### src/rtl/instruction_fetch_unit_pkg.sv
// instruction_fetch_unit_pkg: shared widths, FSM state encodings and timeout default for the fetch unit.
package instruction_fetch_unit_pkg;
    localparam int IFU_WORD_SIZE      = 16;
    localparam int IFU_TIMEOUT_CYCLES = 255;
    typedef enum logic [1:0] {
        IDLE    = 2'd0,
        REQ     = 2'd1,
        HOLD    = 2'd2,
        DISCARD = 2'd3
    } fetch_state_e;
endpackage

### src/rtl/instruction_fetch_unit_timeout_counter.sv
// fetch_timeout_counter: 8-bit wait counter; tc_o flags the LIMIT-th consecutive enabled cycle.
module fetch_timeout_counter #(
    parameter int LIMIT = 255
) (
    input  logic clk,
    input  logic reset,
    input  logic clear_i,
    input  logic enable_i,
    output logic tc_o
);
    logic [7:0] cnt_q;
    logic [7:0] cnt_d;
    always_comb cnt_d = clear_i ? 8'd0 : (enable_i ? cnt_q + 8'd1 : cnt_q);
    always_ff @(posedge clk or posedge reset) begin
        if (reset) cnt_q <= 8'd0;
        else       cnt_q <= cnt_d;
    end
    assign tc_o = enable_i && (cnt_q == 8'(LIMIT - 1));
endmodule

### src/rtl/instruction_fetch_unit.sv
// instruction_fetch_unit: fetches the word at pc_addr from memory and hands it to decode via valid/ready.
// Define FETCH_TIMEOUT_EN to abandon fetches after TIMEOUT_CYCLES wait cycles and raise sticky fetch_err.
module instruction_fetch_unit
    import instruction_fetch_unit_pkg::*;
#(
    parameter int WORD_SIZE = IFU_WORD_SIZE
`ifdef FETCH_TIMEOUT_EN
    , parameter int TIMEOUT_CYCLES = IFU_TIMEOUT_CYCLES
`endif
) (
    input  logic                 clk,
    input  logic                 reset,
    input  logic [WORD_SIZE-1:0] pc_addr,
    output logic                 pc_advance,
    input  logic                 redirect,
    output logic                 mem_readM,
    output logic [WORD_SIZE-1:0] mem_address,
    input  logic [WORD_SIZE-1:0] mem_data,
    input  logic                 mem_inputReady,
    output logic                 inst_valid,
    output logic [WORD_SIZE-1:0] inst,
    output logic [WORD_SIZE-1:0] inst_pc,
    input  logic                 inst_ready,
    output logic                 fetch_err
);
    fetch_state_e         state_q, state_d;
    logic                 read_q, read_d;
    logic [WORD_SIZE-1:0] addr_q, addr_d;
    logic                 valid_q, valid_d;
    logic [WORD_SIZE-1:0] inst_q, inst_d;
    logic [WORD_SIZE-1:0] inst_pc_q, inst_pc_d;
    logic                 err_q, err_d;
    logic                 timeout;

`ifdef FETCH_TIMEOUT_EN
    // Any state change restarts the count, so entering REQ or DISCARD always begins from zero.
    fetch_timeout_counter #(.LIMIT(TIMEOUT_CYCLES)) u_timeout (
        .clk      (clk),
        .reset    (reset),
        .clear_i  (state_d != state_q),
        .enable_i ((state_q == REQ || state_q == DISCARD) && !mem_inputReady),
        .tc_o     (timeout)
    );
`else
    assign timeout = 1'b0;
`endif

    always_comb begin
        state_d   = state_q;
        read_d    = read_q;
        addr_d    = addr_q;
        valid_d   = valid_q;
        inst_d    = inst_q;
        inst_pc_d = inst_pc_q;
        err_d     = err_q;
        case (state_q)
            IDLE: begin
                addr_d  = pc_addr;
                read_d  = 1'b1;
                state_d = REQ;
            end
            REQ: begin
                if (mem_inputReady) begin
                    read_d = 1'b0;
                    if (redirect) begin
                        state_d = IDLE;
                    end else begin
                        inst_d    = mem_data;
                        inst_pc_d = addr_q;
                        valid_d   = 1'b1;
                        state_d   = HOLD;
                    end
                end else if (timeout) begin
                    err_d   = 1'b1;
                    read_d  = 1'b0;
                    state_d = IDLE;
                end else if (redirect) begin
                    state_d = DISCARD;
                end
            end
            HOLD: begin
                if (redirect || inst_ready) begin
                    valid_d = 1'b0;
                    state_d = IDLE;
                end
            end
            default: begin
                // The request cannot be withdrawn, so wait out the response and drop it.
                if (mem_inputReady || timeout) begin
                    err_d   = err_q | (timeout & ~mem_inputReady);
                    read_d  = 1'b0;
                    state_d = IDLE;
                end
            end
        endcase
    end

    always_ff @(posedge clk or posedge reset) begin
        if (reset) begin
            state_q   <= IDLE;
            read_q    <= 1'b0;
            addr_q    <= '0;
            valid_q   <= 1'b0;
            inst_q    <= '0;
            inst_pc_q <= '0;
            err_q     <= 1'b0;
        end else begin
            state_q   <= state_d;
            read_q    <= read_d;
            addr_q    <= addr_d;
            valid_q   <= valid_d;
            inst_q    <= inst_d;
            inst_pc_q <= inst_pc_d;
            err_q     <= err_d;
        end
    end

    assign pc_advance  = (state_q == HOLD) && valid_q && inst_ready && !redirect;
    assign mem_readM   = read_q;
    assign mem_address = addr_q;
    assign inst_valid  = valid_q;
    assign inst        = inst_q;
    assign inst_pc     = inst_pc_q;
    assign fetch_err   = err_q;
endmodule

### config.mk
export PLATFORM = asap7
export DESIGN_NAME = instruction_fetch_unit
export DESIGN_NICKNAME = d
export VERILOG_FILES = /design/src/rtl/instruction_fetch_unit_pkg.sv /design/src/rtl/instruction_fetch_unit_timeout_counter.sv /design/src/rtl/instruction_fetch_unit.sv
export SDC_FILE = /design/constraint.sdc
export NUM_CORES = 1
export LEC_CHECK = 0
export BUFFER_PORTS_ARGS = -buffer_cell BUFx2_ASAP7_75t_R
export CORE_MARGIN = 1
export CORE_UTILIZATION = 50
export CORNER = BC
export CTS_BUF_LIST = BUFx8_ASAP7_75t_R
export CTS_CLUSTER_DIAMETER = 40
export DETAILED_ROUTE_END_ITERATION = 16
export PLACE_DENSITY = 0.79
export SETUP_SLACK_MARGIN = 15.0
export SLEW_MARGIN = 40
export SYNTH_ARGS = -nofsm -noshare
export SYNTH_HDL_FRONTEND = slang
export SYNTH_HIERARCHICAL = 1
export SYNTH_MINIMUM_KEEP_SIZE = 0
export SYNTH_SLANG_ARGS = --single-unit
### constraint.sdc
# times in ps, capacitances in fF
create_clock -name clk -period 220 [get_ports clk]
set_clock_uncertainty 10 [all_clocks]
set_input_delay 44 -clock clk [delete_from_list [all_inputs] [get_ports clk]]
set_output_delay 44 -clock clk [all_outputs]
set_load 1 [all_outputs]
Word-level counts from Yosys, hierarchy flattened
Index checks and enable logic that the tools add are counted.
{"block": "op_classes", "n_addsub": 0, "multipliers": 0, "div_mod_pow": 0, "magnitude_cmp": 0, "n_eq_ne": 6, "n_shift": 0, "muxes": 12, "bitwise_logic": 2, "reduce_logical": 13}
{"op": "2-bit 2-to-1 mux", "n": 5}
{"op": "2-bit != test (second input constant)", "n": 3}
{"op": "2-bit one-hot mux with 3 select lines", "n": 1}
{"op": "3-bit AND reduction", "n": 2}
{"op": "1-bit 2-to-1 mux", "n": 4}
{"op": "1-bit one-hot mux with 2 select lines", "n": 2}
{"op": "4-bit AND reduction", "n": 1}
{"op": "4-bit nonzero test", "n": 1}
{"op": "1-bit logical AND", "n": 3}
{"op": "3-bit != test (second input constant)", "n": 1}
{"op": "3-bit nonzero test", "n": 1}
{"op": "2-bit by 1-bit equality test with 1-bit output (second input constant)", "n": 1}
{"op": "2-bit equality test (second input constant)", "n": 1}
{"op": "2-bit logical NOT", "n": 1}
{"op": "1-bit inverter", "n": 2}
{"op": "2-bit AND reduction", "n": 1}
{"op": "2-bit nonzero test", "n": 1}
{"op": "1-bit logical NOT", "n": 1}
{"op": "1-bit logical OR", "n": 1}
{"block": "totals", "regBits": 52, "latchBits": 0, "ram_bits": 0, "mem_bits_ro": 0, "inputBits": 37, "elab_cells": 39, "mem_count": 0}

Longest topological paths before layout
Gate-level depths: netlist of the first run.
{"block": "logic_depth", "depth_word": 4, "depth_mapped": 5, "ltp_nobuf": 3}

Worst setup path after synthesis of the first run
Ideal clock, no wire load.
{"block": "synth_timing", "path_type": "reg2out", "startpoint": "register state_q[1]", "endpoint": "output port pc_advance", "t_arrival_ps": 127.5, "required_ps": 166.0, "slack_ps": 38.5, "path_stages_with_launch": 4, "cell_sequence": "DFFASRHQNx1 INVx2 BUFx2 AND5x1"}
{"block": "synth_via", "elab_chain_cells": 4}
{"element": "start: declaration", "line_no": "instruction_fetch_unit.sv:26", "source": "fetch_state_e state_q, state_d;"}
{"element": "start signal: assignment", "line_no": "instruction_fetch_unit.sv:108", "source": "state_q <= state_d;"}
{"element": "2-bit equality test", "line_no": "instruction_fetch_unit.sv:118", "source": "assign pc_advance = (state_q == HOLD) && valid_q && inst_ready && !redirect;"}
{"element": "1-bit logical AND (3 in series)", "line_no": "instruction_fetch_unit.sv:118"}
{"element": "end: declaration", "line_no": "instruction_fetch_unit.sv:14", "source": "output logic pc_advance,"}
Every way passes these cells.

Worst setup path in the final report of the first run
{"block": "layout_timing", "startpoint": "register state_q[0]", "endpoint": "output port pc_advance"}
Same word-level chain as after synthesis.

==> results of run 1 <==
[sequential cells by signal, summed over array words and instances (netlist names)]
name	count
inst	16
inst_pc	16
mem_address	16
state_q	2
inst_valid	1
mem_readM	1
[power breakdown]
part	total, mW	switching [mW]	internal (mW)
combinational	0.748	0.344	0.404
sequential	0.704	0.0808	0.623
clock	0.260	0.114	0.146
[cells in the final DEF, fill, tap and decap left out, types with 2 or more instances in the layout]
master,Yosys,routed
NAND2x1_ASAP7_75t_R,18,18
BUFx2_ASAP7_75t_R,15,87
BUFx3_ASAP7_75t_R,2,9
INVx1_ASAP7_75t_R,53,53
AO21x1_ASAP7_75t_R,3,3
OR3x1_ASAP7_75t_R,2,2
AND3x1_ASAP7_75t_R,2,2
OR5x1_ASAP7_75t_R,32,32
DFFASRHQNx1_ASAP7_75t_R,52,52
BUFx8_ASAP7_75t_R,0,7
INVx3_ASAP7_75t_R,1,2
OA21x2_ASAP7_75t_R,49,49
TIEHIx1_ASAP7_75t_R,1,52
[layer usage]
metal	global-route usage [%]	share of wire (%)
M6	0	0
M3	16.48	46
M4	3.326	11
M5	4.458	8.8
M7	0	0
M2	18.26	34
[worst min path at each step]
stage	from	end	slack, ps	cells past startpoint
2_1_floorplan	mem_readM	mem_readM	34	2
3_3_place_gp	mem_readM	mem_readM	36	2
3_5_place_dp	mem_readM	mem_readM	38	2
4_1_cts	pc_addr[5]	mem_address[5]	10	2
5_1_grt	pc_addr[13]	mem_address[13]	9	2
6_report	pc_addr[5]	mem_address[5]	9	2
[layout make-up]
| cell class | instances | area (um^2) |
|---|---|---|
| fillers | 408 | 21.18 |
| flip-flops and latches | 52 | 19.71 |
| multi-input cells | 111 | 11.50 |
| repair buffers | 99 | 7.582 |
| inverters | 55 | 2.449 |
| tie cells | 53 | 2.318 |
| well taps | 60 | 1.750 |
| clock buffers | 7 | 1.225 |
| clock inverters | 1 | 0.07290 |
[kinds of logic after synthesis]
| kind of cell | Yosys count |
|---|---|
| buffers and inverters | 76 |
| AOI/OAI and AO/OA | 53 |
| and+or+nand+nor | 58 |
| other | 2 |
| DFF | 52 |
[timing repair]
item,in CTS,in global routing
gates resized for setup,1,0
setup endpoints to repair,1,0
setup buffers,3,0
hold buffers,0,0
[worst reg2reg max path, stage by stage (launching register included)]
cell and delay, ps:
DFFASRHQNx1_ASAP7_75t_R 47, BUFx3_ASAP7_75t_R 18, INVx1_ASAP7_75t_R 13, AND4x2_ASAP7_75t_R 65, OA21x2_ASAP7_75t_R 32
[stage by stage]
| stage | hold slack, ps | worst slack, ps | util (%) | power (mW) | instances |
|---|---|---|---|---|---|
| CTS | 9.725 | 20.36 | 68.75 | 1.723 | 438 |
| finish | 8.544 | 19.40 | 68.75 | 1.712 | 438 |
| detailed placement | 37.94 | 36.40 | 66.22 | 1.450 | 426 |
| floorplan | 34.47 | 38.54 | - | 1.206 | 292 |
| global placement | 35.76 | 37.83 | 66.22 | 1.442 | 426 |
| global route | 8.837 | 15.55 | 68.75 | 1.773 | 438 |
==> metrics.md, run 1 <==
| Metric | Value |
|---|---|
| Status | `finished clean` |
| Via density per instance | `6.274` |
| Antenna diode count | `0` |
| Most used DFF post-synth | `DFFASRHQNx1_ASAP7_75t_R` |
| Reported leakage power | `21.88 nW` |
| CTS Root Buffer Type | `BUFx8_ASAP7_75t_R` |
| Sink count of the clock tree | `52` |
| Remaining routing DRC violations | `0` |
| Crit-path slowest cell | `DFFASRHQNx1_ASAP7_75t_R` |
| Overflow left after global routing | `0` |
| Worst setup startpoint | `state_q[0]` |
| FF-to-FF setup slack | `between 20 and 25 ps` |
| Core region area | `a little under 70 um^2` |
| Amount of wire on M3 after detailed routing | `339 um` |
| Min Clock Period, post-route | `about 200 ps` |
| Wire length per cell after detailed routing | `~1.7 um` |
| Die width | `~10 um` |
| Post-DP HPWL | `between 500 and 600 um` |
| Clock transition at path regs | `15 ps` |
| Register bit total from synthesis | `52` |
| R2r worst-path depth | `4` |
| Warnings from Yosys | `32` |
| Post-detailed-routing wire length | `about 740 um` |
| Area share of and/or/nand/nor cells after synthesis | `17.20%` |
| Tightest Hold Check Type | `in2reg` |
| Setup crit start kind | `flop` |
| Worst vdd rail ir drop | `a little over 10000 uV` |
| Delay of the slowest cell on the worst path | `roughly 46 ps` |
| CTS Buffer Depth | `2` |
| Critical path fanouts, max | `2` |
| Area contributors post-synth | `DFFASRHQNx1_ASAP7_75t_R (55%), OA21x2_ASAP7_75t_R (14%), OR5x1_ASAP7_75t_R (10%)` |
| CP Capture Point | `pc_advance` |
| Combined global-route utilization of all metal layers | `about 8.6%` |
| Number of core rows | `30` |
| Floorplan die height | `approximately 10 um` |
| Count of TritonRoute iterations in the first routing pass | `4` |
| Synthesized-area fraction occupied by xor and xnor cells | `0%` |
| Source of the worst register-to-register timing path | `state_q[0]` |
| Count of port buffers added during placement | `87` |
| Post-Route Setup TNS | `0 ps` |
| Peak Freq | `about 5000 MHz` |
| Layout Cell Area excl Fill | `46.61 um^2` |
| Actual slew at the worst max-slew pin | `between 100 and 150 ps` |
| Capture point of the worst reg-to-reg path | `inst_pc[5]` |
| Wire length the detailed router placed on M2 | `254 um` |
| Ordered cell list for the critical path | `BUFx10 -> AND5x1 -> BUFx2` |
| TritonCTS clock tree | `built` |
| Area enclosed by the die boundary | `roughly 110 um^2` |
| Total standard cell area after synthesis | `about 36 um^2` |
| Number of distinct library cells after synthesis | `20` |
| Starting Density | `approximately 53%` |
| Kind of cell adding the most delay to the critical path | `flip-flops` |
| Proportion of synthesized chip area in sequential cells | `about 55%` |
| Share of final-layout standard cells stronger than drive strength 1 | `between 40 and 50%` |
| Placed instance area | `roughly 45 um^2` |
| Weighted congestion reported at the end of routability-driven placement | `~0.54` |
| Number of ports placed on the die boundary | `slightly below 90` |
| Cells after Synth | `about 240` |
| Buf+Inv Stages, Crit Path | `2` |
| Max_slew headroom | `63.89%` |
| Global-route wire length before repair | `around 1200 um` |
| Commonest cells in the synthesized netlist | `INVx1_ASAP7_75t_R (53), DFFASRHQNx1_ASAP7_75t_R (52), OA21x2_ASAP7_75t_R (49), OR5x1_ASAP7_75t_R (32), NAND2x1_ASAP7_75t_R (18)` |
| Number of buffers created by CTS | `5` |
| Post-synthesis share of cell area spent on full adders, half adders and majority gates | `0%` |
| Endpoint kind of the worst setup timing path | `output pin` |
| Power density over the cells | `around 37000 nW/um^2` |
| Pins over their slew limit | `0` |
| Number of levels in the clock H-tree | `2` |
| Count of max-cap constraint violations | `0` |
| Depth of the critical timing path with buffers and inverters included | `3` |
| Main combinational cell family by area after synthesis | `simple AND/OR/NAND/NOR gates` |
| Via count of the first global-routing pass | `2635` |
| Iteration-0 DRC Markers | `74` |
| Pin count of the biggest net entering global routing | `53` |
| Arrival time reported for the critical path endpoint | `147 ps` |
| Routed via count | `2748` |
| Area growth from synthesis to layout | `30.92%` |
| Cell taking the most area after synthesis | `DFFASRHQNx1_ASAP7_75t_R` |
| Most common cell in the synthesized netlist | `INVx1_ASAP7_75t_R` |
| RSZ-0062 raised after global routing | `no` |
| Final antenna-violating net count | `0` |
| CP required | `between 150 and 200 ps` |
| Period utilisation layout | `a little over 90%` |
| Final hold viol count | `0` |
| Async S/R FF share, synth | `100.0%` |
| Avg Inst Size Synth | `0.1477 um^2` |
| Total number of nets in the final design | `414` |
| Final setup violation count | `0` |
| Clk Latency, worst-skew pair | `38 ps` |
| Fraction of the mapped netlist area in compound gates | `between 10% and 20%` |
| Top cell type's share of synthesized area | `roughly 55%` |
| Routed wl M4 | `about 83 um` |
| Type of the worst setup path | `reg2out` |
Power figures use the tool's default switching activity.
==> run 2: changes to the inputs <==
CORE_UTILIZATION = 35   (was 50)
PLACE_DENSITY = default   (was 0.79)
==> run 2 against run 1 <==
Compared with the run above: maximum frequency up 1.5%; non-clock buffer count down 1; core utilization down 22 points; clock power down 13%; sequential power about the same.
==> metrics.md, run 2 (synthesized netlist as in run 1, its figures left out) <==
| Metric | Value |
|---|---|
| CP required | `166 ps (about the same)` |
| Count of port buffers added during placement | `87 (unchanged)` |
| Post-DP HPWL | `556.9 um (was 526.2 um)` |
| Type of the worst setup path | `reg2out (unchanged)` |
| Final Hold Slack | `8.681 ps (was 8.544 ps)` |
| Max_slew headroom | `59.85% (was 63.89%)` |
| Post-Route Setup TNS | `0 ps (unchanged)` |
| TritonCTS clock tree | `built (unchanged)` |
| Reported leakage power | `21.45 nW (was 21.88 nW)` |
| Remaining routing DRC violations | `0 (unchanged)` |
| Worst vdd rail ir drop | `8066 uV (was 10240 uV)` |
| Pins over their slew limit | `0 (unchanged)` |
| Iteration-0 DRC Markers | `48 (was 74)` |
| Cell count of the worst hold path | `2 (unchanged)` |
| Combined global-route utilization of all metal layers | `6.571% (was 8.603%)` |
| Floorplan die height | `12.09 um (was 10.44 um)` |
| Min Clock Period, post-route | `197.6 ps (was 200.6 ps)` |
| Wire length per cell after detailed routing | `1.729 um (was 1.694 um)` |
| Total number of nets in the final design | `413 (was 414)` |
| Start point of the worst min-delay path | `pc_addr[3] (was pc_addr[5])` |
| Layout Utilization | `46.40% (was 68.75%)` |
| Setup crit start kind | `flop (unchanged)` |
| Number of levels in the clock H-tree | `2 (unchanged)` |
| Final setup violation count | `0 (unchanged)` |
| Final hold viol count | `0 (unchanged)` |
| Period utilisation layout | `89.80% (was 91.18%)` |
| Count of TritonRoute iterations in the first routing pass | `4 (unchanged)` |
| Overall Power | `1.664 mW (was 1.712 mW)` |
| Capture point of the worst reg-to-reg path | `inst[14] (was inst_pc[5])` |
| Global-route wire length before repair | `1232 um (was 1214 um)` |
| Actual slew at the worst max-slew pin | `128.5 ps (was 115.6 ps)` |
| Arrival time reported for the critical path endpoint | `144 ps (was 147 ps)` |
| Overflow left after global routing | `0 (unchanged)` |
| Number of buffers created by CTS | `5 (unchanged)` |
| Count of max-cap constraint violations | `0 (unchanged)` |
| Weighted congestion reported at the end of routability-driven placement | `0.5570 (was 0.5412)` |
| R2r worst-path depth | `4 (unchanged)` |
| Area enclosed by the die boundary | `146.0 um^2 (was 109.0 um^2)` |
| Tightest Hold Check Type | `in2reg (unchanged)` |
| Via density per instance | `6.069 (was 6.274)` |
| Power density over the cells | `35750 nW/um^2 (was 36730 nW/um^2)` |
| Starting Density | `35.48% (was 52.52%)` |
| Peak Freq | `5062 MHz (was 4985 MHz)` |
| Final antenna-violating net count | `0 (unchanged)` |
| CTS Root Buffer Type | `BUFx8_ASAP7_75t_R (unchanged)` |
| Endpoint kind of the worst setup timing path | `output pin (unchanged)` |
| Hold EP | `mem_address[3] (was mem_address[5])` |
| RSZ-0062 raised after global routing | `no (unchanged)` |
| Leading cell type in the layout, fill and taps excluded | `BUFx2_ASAP7_75t_R (unchanged)` |
| FF-to-FF setup slack | `37 ps (was 21 ps)` |
| Core region area | `100.3 um^2 (was 67.80 um^2)` |
| Filler cell count in the final layout | `574 (was 408)` |
| CTS Buffer Depth | `2 (unchanged)` |
| Critical path fanouts, max | `5 (was 2)` |
| Die width | `12.09 um (was 10.44 um)` |
| Routed via count | `2737 (was 2748)` |
| Number of ports placed on the die boundary | `89 (unchanged)` |
| Post-detailed-routing wire length | `780 um (was 742 um)` |
| Cts-stage hold buffer count | `0 (unchanged)` |
| Number of core rows | `37 (was 30)` |
| Source of the worst register-to-register timing path | `state_q[0] (unchanged)` |
| Pin count of the biggest net entering global routing | `53 (unchanged)` |
| Area growth from synthesis to layout | `30.75% (was 30.92%)` |
| Antenna diode count | `0 (unchanged)` |
| CTS resizes | `0 (was 1)` |
| Via count of the first global-routing pass | `2554 (was 2635)` |
| Status | `finished clean (unchanged)` |
| Commonest cells after routing, fill and taps aside | `BUFx2_ASAP7_75t_R (87), INVx1_ASAP7_75t_R (54), DFFASRHQNx1_ASAP7_75t_R (52), TIEHIx1_ASAP7_75t_R (52), OA21x2_ASAP7_75t_R (49) (was BUFx2_ASAP7_75t_R (87), INVx1_ASAP7_75t_R (53), DFFASRHQNx1_ASAP7_75t_R (52), TIEHIx1_ASAP7_75t_R (52), OA21x2_ASAP7_75t_R (49))` |
| Number of buffers added for setup after CTS | `1 (was 3)` |
| Sink count of the clock tree | `52 (unchanged)` |
| Clock transition at path regs | `15 ps (about the same)` |
| Clk Latency, worst-skew pair | `38 ps (about the same)` |
| Share of final-layout standard cells stronger than drive strength 1 | `42.18% (was 42.59%)` |
## run 2: changes by cell type in the layout (fill, tap and decap cells not counted)
cell / delta
BUFx3_ASAP7_75t_R: +1
INVx2_ASAP7_75t_R: +1
BUFx10_ASAP7_75t_R: -1
INVx1_ASAP7_75t_R: +1
BUFx4_ASAP7_75t_R: -1
BUFx8_ASAP7_75t_R: -2
## run 2: power breakdown
group | switching [mW] | internal, mW
Sequential | 0.0802 | 0.624
Clock | 0.118 | 0.108
Combinational | 0.341 | 0.393
Total | 0.539 | 1.12
## run 2: area by class of cell
cell class / instances / area, um^2 / share of cell area (%)
Tie cell: 53 / 2.318 / 4.980
Clock buffer: 5 / 0.8748 / 1.879
Inverter: 55 / 2.449 / 5.262
Timing Repair Buffer: 98 / 7.363 / 15.82
Multi-Input combinational cell: 111 / 11.50 / 24.71
Tap cell: 74 / 2.158 / 4.635
Clock inverter: 3 / 0.1750 / 0.3758
Sequential cell: 52 / 19.71 / 42.34
## run 2: how the worst max path moves through the flow
stage	start	end	slack, ps	cells past startpoint
finish	state_q[0]	pc_advance	22	2
global placement	state_q[0]	inst[10]	44	4
CTS	state_q[0]	pc_advance	22	2
detailed placement	state_q[0]	inst[5]	42	4
floorplan	state_q[1]	pc_advance	39	3
global route	state_q[0]	pc_advance	19	2
## run 2: critical path: stages, from the launching register on
cell and delay [ps]:
DFFASRHQNx1_ASAP7_75t_R 57, AND5x1_ASAP7_75t_R 34, BUFx2_ASAP7_75t_R 15
## run 2: metal layers
metal | vias up | GRT usage [%] | routed length, um
M7 | - | 0 | 0
M3 | 186 | 12.88 | 367
M5 | 0 | 3.018 | 49
M1 | 1020 | - | -
M4 | 57 | 2.540 | 74
M6 | 0 | 0 | 0
M2 | 1474 | 14.00 | 288
## run 2: stage by stage
step | cell area, um^2 | worst slack (ps) | std cells
4_1_cts | 46.55 | 22.18 | 451
2_1_floorplan | 37.84 | 38.54 | 292
3_3_place_gp | 45.42 | 44.22 | 442
3_5_place_dp | 45.42 | 41.73 | 442
6_report | 46.55 | 22.43 | 451
5_1_grt | 46.55 | 19.00 | 451
==> run 3: changes to the inputs <==
RECOVER_POWER = 100   (was default)
==> run 3 against run 2 <==
Compared with the run above: sequential cell count unchanged; sequential power barely moved; worst setup slack better by 0.28 ps; first-iteration DRC count down 8.3%; final cell count is the same; via count up 0.91%; global-route usage stayed put; largest cell class unchanged; largest power group unchanged; highest routed layer unchanged.
==> metrics.md, run 3 (synthesized netlist as in run 1, its figures left out) <==
| Metric | Value |
|---|---|
| Actual slew at the worst max-slew pin | `170.3 ps (was 128.5 ps)` |
| Number of levels in the clock H-tree | `2 (unchanged)` |
| Arrival time reported for the critical path endpoint | `143 ps (was 144 ps)` |
| Peak Freq | `5069 MHz (was 5062 MHz)` |
| Sink count of the clock tree | `52 (unchanged)` |
| Wire length per cell after detailed routing | `1.734 um (was 1.729 um)` |
| Count of TritonRoute iterations in the first routing pass | `4 (unchanged)` |
| Starting Density | `35.48% (unchanged)` |
| Reported leakage power | `21.20 nW (was 21.45 nW)` |
| RSZ-0062 raised after global routing | `no (unchanged)` |
| Cell count of the worst hold path | `2 (unchanged)` |
| Routed wl M4 | `76 um (was 74 um)` |
| Post-detailed-routing wire length | `782 um (was 780 um)` |
| Power density over the cells | `35780 nW/um^2 (was 35750 nW/um^2)` |
| Commonest cells after routing, fill and taps aside | `BUFx2_ASAP7_75t_R (93), INVx1_ASAP7_75t_R (54), DFFASRHQNx1_ASAP7_75t_R (52), TIEHIx1_ASAP7_75t_R (52), OA21x2_ASAP7_75t_R (49) (was BUFx2_ASAP7_75t_R (87), INVx1_ASAP7_75t_R (54), DFFASRHQNx1_ASAP7_75t_R (52), TIEHIx1_ASAP7_75t_R (52), OA21x2_ASAP7_75t_R (49))` |
| Critical path fanouts, max | `5 (unchanged)` |
| CTS resizes | `0 (unchanged)` |
| Via density per instance | `6.124 (was 6.069)` |
| Combined global-route utilization of all metal layers | `6.571% (unchanged)` |
| Area enclosed by the die boundary | `146.0 um^2 (unchanged)` |
| Clock group share of total power | `13.6% (about the same)` |
| CTS Root Buffer Type | `BUFx8_ASAP7_75t_R (unchanged)` |
| FF-to-FF setup slack | `23 ps (was 37 ps)` |
| Area growth from synthesis to layout | `30.35% (was 30.75%)` |
| Worst vdd rail ir drop | `8032 uV (was 8066 uV)` |
| Pin count of the biggest net entering global routing | `53 (unchanged)` |
| Antenna diode count | `0 (unchanged)` |
| Final antenna-violating net count | `0 (unchanged)` |
| Tightest Hold Check Type | `in2reg (unchanged)` |
| Switching Power | `538.7 uW (was 539.1 uW)` |
| Max_slew headroom | `46.79% (was 59.85%)` |
| Type of the worst setup path | `reg2out (unchanged)` |
| Filler cell count in the final layout | `579 (was 574)` |
| Final hold viol count | `0 (unchanged)` |
| TritonCTS clock tree | `built (unchanged)` |
| Worst setup startpoint | `state_q[0] (unchanged)` |
| Sequential share of power | `42.4% (was 42.3%)` |
| Wire length the detailed router placed on M2 | `282 um (was 288 um)` |
| Capture point of the worst reg-to-reg path | `mem_address[11] (was inst[14])` |
| Number of core rows | `37 (unchanged)` |
| Overflow left after global routing | `0 (unchanged)` |
| Post-DP HPWL | `556.9 um (unchanged)` |
| Period utilisation layout | `89.67% (was 89.80%)` |
| Setup crit start kind | `flop (unchanged)` |
| CP Capture Point | `pc_advance (unchanged)` |
| Number of buffers created by CTS | `5 (unchanged)` |
| Post-Route Setup TNS | `0 ps (unchanged)` |
| Endpoint kind of the worst setup timing path | `output pin (unchanged)` |
| R2r worst-path depth | `5 (was 4)` |
| Internal power consumption | `1.122 mW (was 1.125 mW)` |
| Die width | `12.09 um (unchanged)` |
| Switching part of the total | `32.44% (was 32.40%)` |
| CTS Buffer Depth | `2 (unchanged)` |
| Remaining routing DRC violations | `0 (unchanged)` |
| Routed via count | `2762 (was 2737)` |
| Count of port buffers added during placement | `87 (unchanged)` |
| Share of final-layout standard cells stronger than drive strength 1 | `42.18% (unchanged)` |
| Min Clock Period, post-route | `197.3 ps (was 197.6 ps)` |
| Overall Power | `1.661 mW (was 1.664 mW)` |
| Proportion of power drawn by combinational gates | `44.0% (was 44.1%)` |
| Via count of the first global-routing pass | `2554 (unchanged)` |
| CP required | `166 ps (about the same)` |
| Pins over their slew limit | `0 (unchanged)` |
| Core region area | `100.3 um^2 (unchanged)` |
| Total number of nets in the final design | `413 (unchanged)` |
| Iteration-0 DRC Markers | `44 (was 48)` |
| Count of max-cap constraint violations | `0 (unchanged)` |
| Final setup violation count | `0 (unchanged)` |
| Floorplan die height | `12.09 um (unchanged)` |
| Clk Latency, worst-skew pair | `38 ps (about the same)` |
| Amount of wire on M3 after detailed routing | `374 um (was 367 um)` |
| Leading cell type in the layout, fill and taps excluded | `BUFx2_ASAP7_75t_R (unchanged)` |
| Status | `finished clean (unchanged)` |
| Number of ports placed on the die boundary | `89 (unchanged)` |
| Weighted congestion reported at the end of routability-driven placement | `0.5570 (unchanged)` |
| Source of the worst register-to-register timing path | `state_q[1] (was state_q[0])` |
| Clock transition at path regs | `16 ps (was 15 ps)` |
| Global-route wire length before repair | `1232 um (unchanged)` |
[run 3: worst min path at each step]
stage	slack, ps	startpoint	endpoint
after floorplan	34	mem_readM	mem_readM
after global placement	38	mem_address[9]	mem_address[9]
after detailed placement	38	mem_address[8]	mem_address[8]
after CTS	9	pc_addr[14]	mem_address[14]
after global routing	6	pc_addr[7]	mem_address[7]
final	9	pc_addr[3]	mem_address[3]
[run 3: what timing repair did]
item                                    4_1_cts  5_1_grt
endpoints found under the setup margin        1        0
hold buffers                                  0        0
setup buffers                                 1        0
[run 3: worst max-delay path: stages, from the launching register on]
cell and delay [ps]:
DFFASRHQNx1_ASAP7_75t_R 57, AND5x1_ASAP7_75t_R 34, BUFx2_ASAP7_75t_R 15
[run 3: area by class of cell]
type / instances / area, um^2 / share of cell area, %
timing repair buffer: 98 / 7.217 / 15.55
clock buffer: 5 / 0.8748 / 1.885
tie: 53 / 2.318 / 4.995
multi-input combinational: 111 / 11.50 / 24.79
tap: 74 / 2.158 / 4.650
sequential: 52 / 19.71 / 42.48
inverter: 55 / 2.449 / 5.278
clock inverter: 3 / 0.1750 / 0.3770
[run 3: stage by stage]
step	instances	cell area [um^2]	worst slack, ps	util [%]	hold slack [ps]
after floorplan	292	37.84	38.54	-	34.47
after global placement	442	45.42	44.22	45.26	38.08
after detailed placement	442	45.42	41.73	45.26	38.09
after CTS	451	46.55	22.18	46.40	8.766
after global routing	451	46.41	17.20	46.25	6.351
final	451	46.41	22.72	46.25	8.503
[run 3: layer usage]
metal / global-route usage (%) / vias up / part of all wire (%)
M1: - / 1020 / -
M2: 14.00 / 1492 / 36
M3: 12.88 / 191 / 48
M4: 2.540 / 59 / 9.7
M5: 3.018 / 0 / 6.3
M6: 0 / 0 / 0
M7: 0 / - / 0
[run 3: power groups by stage]
stage	sequential [mW]	combinational, mW	clock, mW
2_1_floorplan	0.706	0.500	0
3_5_place_dp	0.716	0.736	0
3_3_place_gp	0.715	0.733	0
4_1_cts	0.705	0.744	0.230
6_report	0.704	0.730	0.226
5_1_grt	0.713	0.773	0.241
